`src/rtl/instr_fetch_pkg.sv`:
```
// Shared fetch-path definitions: FSM state encoding, next-PC select codes and default widths.
// Reused by the pc and decode blocks so every stage agrees on the encoding.
package instr_fetch_pkg;

    localparam int          ADDR_W_DEF   = 8;
    localparam int          INSTR_W_DEF  = 8;
    localparam logic [7:0]  RESET_PC_DEF = 8'h00;

    typedef enum logic [1:0] {
        S_BOOT = 2'd0,
        S_REQ  = 2'd1,
        S_WAIT = 2'd2,
        S_OUT  = 2'd3
    } fetch_state_e;

    typedef enum logic [1:0] {
        NPC_HOLD  = 2'd0,
        NPC_INC   = 2'd1,
        NPC_REDIR = 2'd2,
        NPC_RESET = 2'd3
    } npc_sel_e;

endpackage

```
`src/rtl/instr_fetch_next_pc_mux.sv`:
```
// Combinational next-PC select feeding pc.NextI: hold, increment (wrapping), redirect or boot PC.
module next_pc_mux
    import instr_fetch_pkg::*;
#(
    parameter int                ADDR_W   = ADDR_W_DEF,
    parameter logic [ADDR_W-1:0] RESET_PC = ADDR_W'(RESET_PC_DEF)
) (
    input  npc_sel_e          sel_i,
    input  logic [ADDR_W-1:0] pc_i,
    input  logic [ADDR_W-1:0] redir_pc_i,
    output logic [ADDR_W-1:0] next_pc_o
);

    always_comb begin
        next_pc_o = pc_i;
        unique case (sel_i)
            NPC_HOLD:  next_pc_o = pc_i;
            // Wraps naturally at the top of the address space.
            NPC_INC:   next_pc_o = pc_i + ADDR_W'(1);
            NPC_REDIR: next_pc_o = redir_pc_i;
            NPC_RESET: next_pc_o = RESET_PC;
            default:   next_pc_o = pc_i;
        endcase
    end

endmodule

```
`src/rtl/instr_fetch.sv`:
```
// Multicycle fetch sequencer: issues a ROM read for pc_i, captures the word in an
// instruction register and hands it to decode over valid/ready, steering the PC.
module instr_fetch
    import instr_fetch_pkg::*;
#(
    parameter int                ADDR_W   = ADDR_W_DEF,
    parameter int                INSTR_W  = INSTR_W_DEF,
    parameter logic [ADDR_W-1:0] RESET_PC = ADDR_W'(RESET_PC_DEF)
) (
    input  logic               clk,
    input  logic               rst_n,
    input  logic [ADDR_W-1:0]  pc_i,
    output logic [ADDR_W-1:0]  next_pc_o,
    output logic               imem_en_o,
    output logic [ADDR_W-1:0]  imem_addr_o,
    input  logic [INSTR_W-1:0] imem_rdata_i,
    input  logic               halt_i,
    input  logic               redir_i,
    input  logic [ADDR_W-1:0]  redir_pc_i,
    output logic [INSTR_W-1:0] instr_o,
    output logic [ADDR_W-1:0]  instr_pc_o,
    output logic               instr_valid_o,
    input  logic               instr_ready_i
);

    fetch_state_e       state_q;
    logic [INSTR_W-1:0] instr_q;
    logic [ADDR_W-1:0]  instr_pc_q;
    logic               valid_q;
    npc_sel_e           npc_sel;

    // Redirect outranks everything except the boot cycle, where pc must load RESET_PC.
    always_comb begin
        npc_sel = NPC_HOLD;
        if (state_q == S_BOOT)
            npc_sel = NPC_RESET;
        else if (redir_i)
            npc_sel = NPC_REDIR;
        else if (state_q == S_OUT && instr_ready_i)
            npc_sel = NPC_INC;
    end

    next_pc_mux #(
        .ADDR_W   (ADDR_W),
        .RESET_PC (RESET_PC)
    ) u_next_pc_mux (
        .sel_i      (npc_sel),
        .pc_i       (pc_i),
        .redir_pc_i (redir_pc_i),
        .next_pc_o  (next_pc_o)
    );

    assign imem_en_o     = (state_q == S_REQ) && !halt_i;
    assign imem_addr_o   = pc_i;
    assign instr_o       = instr_q;
    assign instr_pc_o    = instr_pc_q;
    assign instr_valid_o = valid_q;

    always_ff @(posedge clk or negedge rst_n) begin
        if (!rst_n) begin
            state_q    <= S_BOOT;
            instr_q    <= '0;
            instr_pc_q <= '0;
            valid_q    <= 1'b0;
        end else begin
            unique case (state_q)
                S_BOOT: state_q <= S_REQ;
                S_REQ: begin
                    // A read issued alongside a redirect is simply never collected.
                    if (redir_i)
                        state_q <= S_REQ;
                    else if (!halt_i)
                        state_q <= S_WAIT;
                end
                S_WAIT: begin
                    if (redir_i) begin
                        state_q <= S_REQ;
                    end else begin
                        instr_q    <= imem_rdata_i;
                        instr_pc_q <= pc_i;
                        valid_q    <= 1'b1;
                        state_q    <= S_OUT;
                    end
                end
                S_OUT: begin
                    if (redir_i || instr_ready_i) begin
                        valid_q <= 1'b0;
                        state_q <= S_REQ;
                    end
                end
                default: state_q <= S_BOOT;
            endcase
        end
    end

endmodule

```
`config.mk`:
```
export PLATFORM = ihp-sg13g2
export DESIGN_NAME = instr_fetch
export DESIGN_NICKNAME = d
export VERILOG_FILES = /design/src/rtl/instr_fetch_pkg.sv /design/src/rtl/instr_fetch_next_pc_mux.sv /design/src/rtl/instr_fetch.sv
export SDC_FILE = /design/constraint.sdc
export NUM_CORES = 1
export LEC_CHECK = 0
export ABC_CLOCK_PERIOD_IN_PS = 1500
export BUFFER_PORTS_ARGS = -buffer_cell sg13g2_buf_2
export CAP_MARGIN = 20
export CORE_AREA = 25 25 88 91
export CTS_BUF_LIST = sg13g2_buf_8
export DETAILED_ROUTE_END_ITERATION = 10
export DIE_AREA = 0 0 113 116
export PLACE_DENSITY = 0.94
export REMOVE_ABC_BUFFERS = 1
export SYNTH_ARGS = -nofsm -noshare
export SYNTH_HDL_FRONTEND = slang
export SYNTH_SLANG_ARGS = --single-unit
export TNS_END_PERCENT = 5
```
`constraint.sdc`:
```
create_clock -name clk -period 1.5 [get_ports clk]
set_clock_uncertainty 0.05 [all_clocks]
set_input_delay 0.3 -clock clk [delete_from_list [all_inputs] [get_ports clk]]
set_output_delay 0.3 -clock clk [all_outputs]
set_load 0.01 [all_outputs]
```
==> metrics.yaml, run 1 <==
finish:
  layout-drive-gt1-share: 0.431
  fin_util: 0.641
  synthToLayoutAreaGrowth_pct: 34.8
  antenna_cells: 0
  fin_area_um2: 2570
  nets: 204
critical_path:
  crit_top_cell: "buf_2"
  worst_setup_path_end_kind: "output pin"
  critical_path_class: "primary input to output pin"
  max_stage_delay_ns: 0.22
  slowest_stage: "and4_1"
  crit_path_max_fanout: 5
  crit_chain: "buf_2 -> and4_1 -> nand4_1 -> xnor2_1 -> a21o_1 -> buf_2"
  cp.arrival_ns: 1.07
  start_kind: "primary input"
  worstPathRequired_ns: 1.15
timing:
  rsz0062_at_grt: "no"
  setup_viol: 0
  fin_crit_sh: 0.949
  slew_headroom: 0.903
  drv_fanout: 0
  fin_setup_tns_ns: 0
  tightest_slew_ns: 0.244
  fmax_mhz: 703
  period_needed_ns: 1.42
  slew_violations: 0
  hold_viol_final: 0
power_and_ir_drop:
  p_per_area_nw_per_um2: 631
  p_leak_nw: 109
  ir_worst_vdd_v: 0.00149
  internal_power_mw: 1.29
  pwr-share-clk: 0.232
  power.share.switching: 0.206
  p_sw_mw: 0.334
  power_frac_seq: 0.561
  pwr-share-comb: 0.207
clock_tree:
  ctsHoldBuffers: 0
  cts_tree: "done"
  cts_made_buffers: 5
  cts.reportedPaths.clkPinSlew_ns: 0.02
  cts-root-buf: "buf_8"
  clkLatencyLatePin_ns: 0.14
  cts.sinks: 19
  clock_path_buffers: 2
  cts_max_level: 2
floorplanning:
  die_x_um: 113
  die_y_um: 116
  rows: 17
  coreArea_um2: 4010
  nWellTaps: 0
  die_area_um2: 13100
  io_pins: 63
  initial_core_util: 0.476
grt:
  grt_pass1_wl_um: 7550
  overflow: 0
  grt_antenna_before_repair: 0
  grt_pass1_vias: 1040
  grt_usage: 0.0548
  grt_max_degree: 9
placement:
  hpwlAfterDp_um: 4310
  gp_congestion: 0.566
  postPlaceCellArea_um2: 2440
  numPortBuffers: 62
synth:
  yosysTopAreaCell: "dfrbpq_1"
  syn_inst: 106
  synth_cell_type_count: 25
  syn_avg_cell_area_um2: 18.0
  yosysWarnings: 1
  synth_seq_area_share: 0.488
  synthTopCellsByArea: "dfrbpq_1 49%, mux2_1 14%, nor3_1 3.3%"
  syn_area_um2: 1910
  ys_ff_latch: 19
  yosysTopAreaCellShare: 0.488
routing:
  vias_per_cell: 6.01
  firstDrtPassIters: 4
  antenna_left: 0
  dr_total_vias: 1045
  drt_wl_total_um: 5100
  drc: 0
  wire_per_inst_um: 29.3
  dr.first_iter.drc_count: 95
min_path:
  holdCritPathClass: "register to register"
job:
  cap_viol_max_count: 0
run_status:
  outcome: "complete, no violations"
==> critical path, delay by kind of cell <==
kind / cells / cell delay, ns
and+or+nand+nor: 2 / 0.38
buffers and inverters: 2 / 0.16
xor gates and xnor gates: 1 / 0.12
AOI/OAI and AO/OA: 1 / 0.12
==> power by group through the flow <==
stage	Sequential [mW]	Combinational, mW	Clock [mW]
4_1_cts	0.910	0.345	0.379
2_1_floorplan	0.930	0.112	0
3_3_place_gp	0.906	0.334	0
3_5_place_dp	0.914	0.342	0
6_report	0.910	0.336	0.377
5_1_grt	0.925	0.373	0.402
==> sequential cells by signal, indices dropped and copies added, names as in the netlist <==
register / cells
instr_o: 8
instr_pc_o: 8
instr_valid_o: 1
state_q: 2
==> final timing paths <==
kind | from | endpoint | slack, ns | depth (start not counted)
worst max-delay path | pc_i[3] | next_pc_o[7] | 0.08 | 6
worst min-delay path | instr_pc_o[2] | instr_pc_o[2] | 0.27 | 1
worst max register to register | state_q[1] | instr_o[5] | 0.39 | 4
worst min register to register | instr_pc_o[2] | instr_pc_o[2] | 0.27 | 1
max in group asynchronous | rst_n | instr_o[1] | 0.80 | 2
min in group asynchronous | rst_n | state_q[1] | 0.31 | 1
==> cell usage after synthesis (all sizes together) <==
| master | n |
|---|---|
| a22oi | 3 |
| xnor2 | 2 |
| nand3 | 5 |
| o21ai | 6 |
| nand2b | 2 |
| inv | 4 |
| and3 | 1 |
| dfrbpq | 19 |
| a21oi | 5 |
| mux2 | 16 |
| nor2 | 5 |
| nor2b | 5 |
| a21o | 2 |
| nand4 | 2 |
| nand3b | 1 |
| and4 | 1 |
| or4 | 1 |
| nor3 | 7 |
| nand2 | 8 |
| buf | 10 |
| a221oi | 1 |
==> metrics by stage <==
stage          setup WS (ns)  cells  hold slack [ns]  total power [mW]
3_3_place_gp          0.0901    168            0.236              1.24
3_5_place_dp          0.0792    168            0.259              1.26
6_report              0.0772    174            0.265              1.62
4_1_cts               0.0767    174            0.267              1.63
5_1_grt               0.0108    174            0.275              1.70
2_1_floorplan          0.280     96            0.247              1.04
==> cells by family (layout without fill, tap and decap cells) <==
| family | Yosys count | in the layout | synth area share |
|---|---|---|---|
| mux | 16 | 16 | 0.153 |
| compound gates | 17 | 17 | 0.0903 |
| simple gates | 38 | 38 | 0.187 |
| xor+xnor | 2 | 2 | 0.0152 |
| flops | 19 | 19 | 0.488 |
| buf+inv | 14 | 82 | 0.0666 |
==> cell usage in the layout (no fill, tap or decap), types with 2 or more instances in the layout <==
| master | instances |
|---|---|
| buf_2 | 62 |
| dfrbpq_1 | 17 |
| mux2_1 | 15 |
| buf_1 | 10 |
| nand2_1 | 7 |
| nor3_1 | 7 |
| o21ai_1 | 6 |
| nor2b_1 | 5 |
| nand3_1 | 5 |
| inv_1 | 5 |
| a21oi_1 | 5 |
| buf_8 | 5 |
| nor2_2 | 3 |
| a22oi_1 | 3 |
| nand4_1 | 2 |
| nor2_1 | 2 |
| xnor2_1 | 2 |
| a21o_1 | 2 |
| dfrbpq_2 | 2 |
==> metal layers <==
| metal | wire (µm) | track usage | up-vias |
|---|---|---|---|
| Metal1 | - | - | 525 |
| Metal2 | 2820 | 0.151 | 483 |
| Metal3 | 2080 | 0.0759 | 37 |
| Metal4 | 196 | 0 | 0 |
| Metal5 | 0 | 0 | - |
==> timing repair <==
action                                  4_1_cts  5_1_grt
setup buffers                                 0        0
endpoints found under the setup margin        0        3
gates resized for setup                       0        4
==> cell type report <==
type / instances / area [µm²]
inverter: 4 / 21.8
clock buffer: 5 / 118
multi-input combinational: 73 / 856
fill: 203 / 1440
sequential: 19 / 934
clock inverter: 1 / 5.44
timing repair buffer: 72 / 635
Note: power is estimated with default switching activity, not from simulation.
==> run 2, diff against run 1 <==
--- a/config.mk
+++ b/config.mk
@@ -8,11 +8,12 @@
 export ABC_CLOCK_PERIOD_IN_PS = 1500
 export BUFFER_PORTS_ARGS = -buffer_cell sg13g2_buf_2
 export CAP_MARGIN = 20
-export CORE_AREA = 25 25 88 91
+export CORE_ASPECT_RATIO = 1.1
+export CORE_MARGIN = 25
+export CORE_UTILIZATION = 35
 export CTS_BUF_LIST = sg13g2_buf_8
 export DETAILED_ROUTE_END_ITERATION = 10
-export DIE_AREA = 0 0 113 116
-export PLACE_DENSITY = 0.94
+export PLACE_DENSITY = 0.73
 export REMOVE_ABC_BUFFERS = 1
 export SYNTH_ARGS = -nofsm -noshare
 export SYNTH_HDL_FRONTEND = slang
==> constraint.sdc (replaced) <==
create_clock -name clk -period 1.5 [get_ports clk]
set_clock_uncertainty 0.05 [all_clocks]
set_input_delay 0.225 -clock clk [delete_from_list [all_inputs] [get_ports clk]]
set_output_delay 0.225 -clock clk [all_outputs]
set_load 0.01 [all_outputs]
==> run 2 against run 1 <==
  * Critical path depth is 1 lower
  * Die area is 17% higher
  * Hold slack worse by 0.041 ns
  * Power is 0.94% lower
  * Sequential power is 0.4% lower
  * First-iteration DRC count is 48% lower
  * Clock power is 2% lower
  * Utilization is 16 points lower
  * Maximum frequency is 2.6% higher
  * Setup slack better by 0.036 ns
  * Register-to-register slack hardly changed
  * Non-clock buffer count is 4 lower
  * Critical endpoint is now next_pc_o[2]
==> metrics.yaml, run 2 (synthesis gave the netlist of run 1 again) <==
finish:
  fin_util: 0.482  # -0.159
  nets: 200  # -2.0%
  antenna_cells: 0  # unchanged
  final_cell_mix: "62 x buf_2, 19 x dfrbpq_1, 15 x mux2_1"
  fin_area_um2: 2540  # -1.3%
  fillers: 298  # +47%
  final_common_cell: "buf_2"
  layout-drive-gt1-share: 0.424  # -0.00751
  synthToLayoutAreaGrowth_pct: 33.1
floorplanning:
  nWellTaps: 0  # unchanged
  die_x_um: 120  # +6.5%
  die_area_um2: 15300  # +17%
  rows: 20  # +3
  coreArea_um2: 5260  # +31%
  initial_core_util: 0.362  # -0.113
  die_y_um: 127  # +9.8%
  io_pins: 63  # unchanged
critical_path:
  crit_start: "state_q[1]"
  slowest_stage: "dfrbpq_1"
  cp.arrival_ns: 1.11  # +0.04 ns
  rr_startpoint: "state_q[1]"
  critical_path_class: "register to output pin"
  crit_family: "simple AND/OR/NAND/NOR gates"
  worstPathRequired_ns: 1.22  # +0.07 ns
  critical_path_buf_inv_count: 1  # -1
  r2r.worst_path.cells: 4  # unchanged
  max_stage_delay_ns: 0.25  # +0.03 ns
  r2r_slack_ns: 0.40  # about the same
  crit_chain: "nand2b_2 -> nor2_2 -> a21oi_1 -> o21ai_1 -> buf_2"
  worst_setup_path_end_kind: "output pin"
  start_kind: "register"
  endpoint: "next_pc_o[2]"
  path_depth: 5  # -1
  crit_path_max_fanout: 8  # +3
  r2r_end: "instr_pc_o[1]"
clock_tree:
  cts_max_level: 2  # unchanged
  cts.sinks: 19  # unchanged
  ctsHoldBuffers: 0  # unchanged
  cts.reportedPaths.clkPinSlew_ns: 0.02  # about the same
  clock_path_buffers: 2  # unchanged
  cts_made_buffers: 5  # unchanged
  clkLatencyLatePin_ns: 0.14  # about the same
  cts-root-buf: "buf_8"
  cts_tree: "done"
run_status:
  outcome: "complete, no violations"
grt:
  grt_antenna_before_repair: 0  # unchanged
  overflow: 0  # unchanged
  grt_pass1_vias: 1022  # -1.7%
  grt_usage: 0.0463  # -0.00846
  grt_pass1_wl_um: 7410  # -1.9%
  grt_max_degree: 9  # unchanged
timing:
  drv_fanout: 0  # unchanged
  slew_violations: 0  # unchanged
  rsz0062_at_grt: "no"
  fin_crit_sh: 0.924  # -0.0242
  tightest_slew_ns: 0.252  # +0.00758 ns
  slew_headroom: 0.899  # -0.00302
  fmax_mhz: 721  # +2.6%
  period_needed_ns: 1.39  # -0.0362 ns
  fin_setup_tns_ns: 0  # unchanged
  hold_viol_final: 0  # unchanged
  setup_viol: 0  # unchanged
  fin_hold_ws_ns: 0.224  # -0.0408 ns
routing:
  wl_metal2_um: 2320  # -18%
  dr.first_iter.drc_count: 49  # -48%
  metal4_length_um: 109  # -44%
  wire_per_inst_um: 29.6  # +0.99%
  vias_per_cell: 5.79  # -3.6%
  drt_wl_total_um: 5030  # -1.3%
  dr_total_vias: 984  # -5.8%
  wl_metal3_um: 2600  # +25%
  drc: 0  # unchanged
  firstDrtPassIters: 4  # unchanged
  antenna_left: 0  # unchanged
min_path:
  holdCritPathClass: "primary input to register"
placement:
  gp_congestion: 0.568  # +0.39%
  numPortBuffers: 62  # unchanged
  postPlaceCellArea_um2: 2410  # -1.2%
  hpwlAfterDp_um: 4340  # +0.75%
power_and_ir_drop:
  p_per_area_nw_per_um2: 633  # +0.34%
  p_leak_nw: 190  # +74%
  ir_worst_vdd_v: 0.00198  # +33%
job:
  cap_viol_max_count: 0  # unchanged
-- run 2: cell types whose count changed in the layout (fill, tap and decap cells not counted), sizes merged --
cell and change:
buf -4
-- run 2: worst min-delay path by stage --
| stage | start | end | slack (ns) | cells past startpoint |
|---|---|---|---|---|
| after global placement | instr_valid_o | instr_valid_o | 0.23 | 2 |
| after detailed placement | instr_valid_o | instr_valid_o | 0.24 | 2 |
| after CTS | imem_rdata_i[7] | instr_o[7] | 0.22 | 2 |
| final | imem_rdata_i[7] | instr_o[7] | 0.22 | 2 |
| after floorplan | redir_i | state_q[1] | 0.23 | 1 |
| after global routing | imem_rdata_i[7] | instr_o[7] | 0.22 | 2 |
-- run 2: area by class of cell --
cell class              count  area, µm²  area share
repair buffers             68        606       0.239
inverters                   4       21.8     0.00858
clock buffers               5        118      0.0465
multi-input cells          73        856       0.337
clock inverters             1       5.44     0.00214
flip-flops and latches     19        931       0.367
-- run 2: stage by stage --
step | instances | setup slack [ns] | power [mW]
after global routing | 170 | 0.00405 | 1.68
after detailed placement | 164 | 0.169 | 1.25
after global placement | 164 | 0.230 | 1.24
after floorplan | 96 | 0.423 | 1.04
final | 170 | 0.113 | 1.61
after CTS | 170 | 0.0108 | 1.63
-- run 2: power breakdown --
part,switching [mW],internal [mW]
clock network,0.124,0.247
logic,0.152,0.178
registers,0.0452,0.861
-- run 2: what timing repair did --
item | CTS | global route
setup buffers | 0 | 0
gates resized for setup | 0 | 1
endpoints found under the setup margin | 0 | 6
-- run 2: routing by layer --
metal / GRT usage / share of wire / vias up
Metal5: 0 / 0 / -
Metal4: 0 / 0.022 / 2
Metal3: 0.0798 / 0.52 / 26
Metal2: 0.109 / 0.46 / 441
Metal1: - / - / 515
==> run 3, diff against run 2 <==
--- a/config.mk
+++ b/config.mk
@@ -5,6 +5,7 @@
 export SDC_FILE = /design/constraint.sdc
 export NUM_CORES = 1
 export LEC_CHECK = 0
+export ABC_AREA = 1
 export ABC_CLOCK_PERIOD_IN_PS = 1500
 export BUFFER_PORTS_ARGS = -buffer_cell sg13g2_buf_2
 export CAP_MARGIN = 20
==> run 3 against run 2 <==
  * Wire length fell by 5.6%
  * Non-clock buffer count unchanged
  * Via count grew 0.81%
  * Critical endpoint is now next_pc_o[1]
==> metrics.yaml, run 3 <==
grt:
  overflow: 0  # unchanged
  grt_max_degree: 9  # unchanged
  grt_pass1_vias: 1049  # +2.6%
  grt_pass1_wl_um: 7140  # -3.7%
  grt_antenna_before_repair: 0  # unchanged
  grt_usage: 0.0440  # -0.00230
clock_tree:
  cts-root-buf: "buf_8"
  cts.reportedPaths.clkPinSlew_ns: 0.02  # about the same
  ctsHoldBuffers: 0  # unchanged
  cts_tree: "done"
  cts.sinks: 19  # unchanged
  cts_made_buffers: 5  # unchanged
  clkLatencyLatePin_ns: 0.14  # about the same
  cts_setup_buffers: 0  # unchanged
  clock_path_buffers: 2  # unchanged
  cts_max_level: 2  # unchanged
  ctsResizeCount: 0  # unchanged
synth:
  synth_seq_area_share: 0.488  # about the same
  synthTopCellsByArea: "dfrbpq_1 49%, nand2_1 13%, mux2_1 8.6%"
  yosysWarnings: 1  # unchanged
  ys_ff_latch: 19  # unchanged
  synthTopCellsByCount: "34 x nand2_1, 19 x dfrbpq_1, 13 x inv_1, 10 x nand3_1, 10 x o21ai_1"
  yosysTopAreaCell: "dfrbpq_1"
  yosysTopAreaCellShare: 0.488  # about the same
  syn_area_um2: 1910  # about the same
  yosys_most_used_dff: "dfrbpq_1"
  syn_avg_cell_area_um2: 14.9  # -17%
  synth_cell_type_count: 21  # -16%
  yosysMostFrequentCell: "nand2_1"
  syn_inst: 128  # +21%
routing:
  wire_per_inst_um: 24.8  # -16%
  vias_per_cell: 5.19  # -10%
  drc: 0  # unchanged
  drt_wl_total_um: 4740  # -5.6%
  firstDrtPassIters: 4  # unchanged
  antenna_left: 0  # unchanged
  dr_total_vias: 992  # +0.81%
  dr.first_iter.drc_count: 40  # -18%
finish:
  synthToLayoutAreaGrowth_pct: 33.6
  fin_area_um2: 2550  # +0.43%
  final_cell_mix: "62 x buf_2, 34 x nand2_1, 19 x dfrbpq_1"
  nets: 221  # +11%
  fillers: 345  # +16%
  stdcell_count: 191  # +12%
  layout-drive-gt1-share: 0.403  # -0.0204
  antenna_cells: 0  # unchanged
  fin_util: 0.484  # +0.00207
  final_common_cell: "buf_2"
placement:
  numPortBuffers: 62  # unchanged
  hpwlAfterDp_um: 4130  # -4.8%
  postPlaceCellArea_um2: 2430  # +0.75%
  dp_cells: 185  # +13%
  gp_congestion: 0.523  # -7.9%
floorplanning:
  die_x_um: 120  # about the same
  nWellTaps: 0  # unchanged
  die_area_um2: 15300  # about the same
  coreArea_um2: 5260  # unchanged
  rows: 20  # unchanged
  initial_core_util: 0.363  # about the same
  io_pins: 63  # unchanged
  die_y_um: 127  # about the same
power_and_ir_drop:
  ir_worst_vdd_v: 0.00475  # +140%
  pwr-share-comb: 0.240  # +0.035
  power.share.switching: 0.216  # +0.0162
  internal_power_mw: 1.42  # +10%
  p_sw_mw: 0.391  # +22%
  p_per_area_nw_per_um2: 710  # +12%
  pwr-share-clk: 0.203  # -0.028
  p_leak_nw: 180  # -5.2%
  power_frac_seq: 0.557  # -0.007
critical_path:
  start_kind: "register"
  r2r_slack_ns: 0.41  # about the same
  cp.arrival_ns: 1.04  # -0.07 ns
  crit_path_max_fanout: 6  # -2
  worst_setup_path_end_kind: "output pin"
  critical_path_class: "register to output pin"
  worstPathRequired_ns: 1.22  # about the same
timing:
  hold_viol_final: 0  # unchanged
  setup_viol: 0  # unchanged
  fin_crit_sh: 0.874  # -0.0502
  drv_fanout: 0  # unchanged
  slew_headroom: 0.899  # about the same
  period_needed_ns: 1.31  # -0.0753 ns
  tightest_slew_ns: 0.253  # +0.000625 ns
  fmax_mhz: 763  # +5.7%
  rsz0062_at_grt: "no"
  fin_hold_ws_ns: 0.231  # +0.00612 ns
  slew_violations: 0  # unchanged
  fin_setup_tns_ns: 0  # unchanged
min_path:
  holdCritPathClass: "primary input to register"
run_status:
  outcome: "complete, no violations"
job:
  cap_viol_max_count: 0  # unchanged
[run 3: cell types whose count changed in the layout (fill, tap and decap cells not counted), sizes merged, moves of 2 or more]
cell and change:
xnor2 -2, inv +12, nor3 -5, a21o -2, nand2 +29, mux2 -7
nor2b -5, nand3 +5, o21ai +4, a21oi -2
[run 3: metal layers]
layer	part of all wire	track usage	wire (µm)
Metal2	0.55	0.113	2610
Metal3	0.44	0.0686	2070
Metal4	0.012	0	56
Metal5	0	0	0
[run 3: critical path: stages (launching register included)]
cell	delay [ns]
dfrbpq_1	0.22
nand2_2	0.09
inv_2	0.04
nand2_2	0.05
nor2_2	0.09
buf_1	0.16
nand3_1	0.10
nand3_1	0.06
buf_2	0.09
[run 3: metrics by stage]
stage | total power, mW | setup slack, ns
5_1_grt | 1.91 | 0.0607
6_report | 1.81 | 0.189
2_1_floorplan | 1.20 | 0.202
3_5_place_dp | 1.47 | 0.248
4_1_cts | 1.84 | 0.167
3_3_place_gp | 1.46 | 0.268
[run 3: area by class of cell]
type | instances | area, µm² | area share
Inverter | 16 | 92.5 | 0.0363
Timing Repair Buffer | 68 | 613 | 0.241
Sequential cell | 19 | 931 | 0.365
Clock buffer | 5 | 118 | 0.0463
Clock inverter | 1 | 5.44 | 0.00214
Multi-Input combinational cell | 82 | 789 | 0.310
[run 3: logic make-up after synthesis]
kind of cell	share of synthesized area
buffers and inverters	0.0989
AOI/OAI and AO/OA	0.0817
muxes	0.0856
and+or+nand+nor	0.246
DFF	0.488
[run 3: worst paths after layout]
kind	endpoint	cells after the start	startpoint
min reg2reg	instr_pc_o[1]	2	instr_pc_o[1]
max	next_pc_o[1]	8	state_q[1]
max reg2reg	instr_o[5]	4	state_q[0]
max in group asynchronous	instr_o[3]	2	rst_n
min in group asynchronous	instr_pc_o[7]	1	rst_n
min	instr_o[6]	2	imem_rdata_i[6]
[run 3: power groups by stage]
stage                     clock network (mW)  registers, mW  logic, mW
after floorplan                            0           1.05      0.150
after global placement                     0           1.01      0.445
after detailed placement                   0           1.02      0.449
after CTS                              0.375           1.01      0.452
after global routing                   0.395           1.03      0.491
final                                  0.367           1.01      0.433
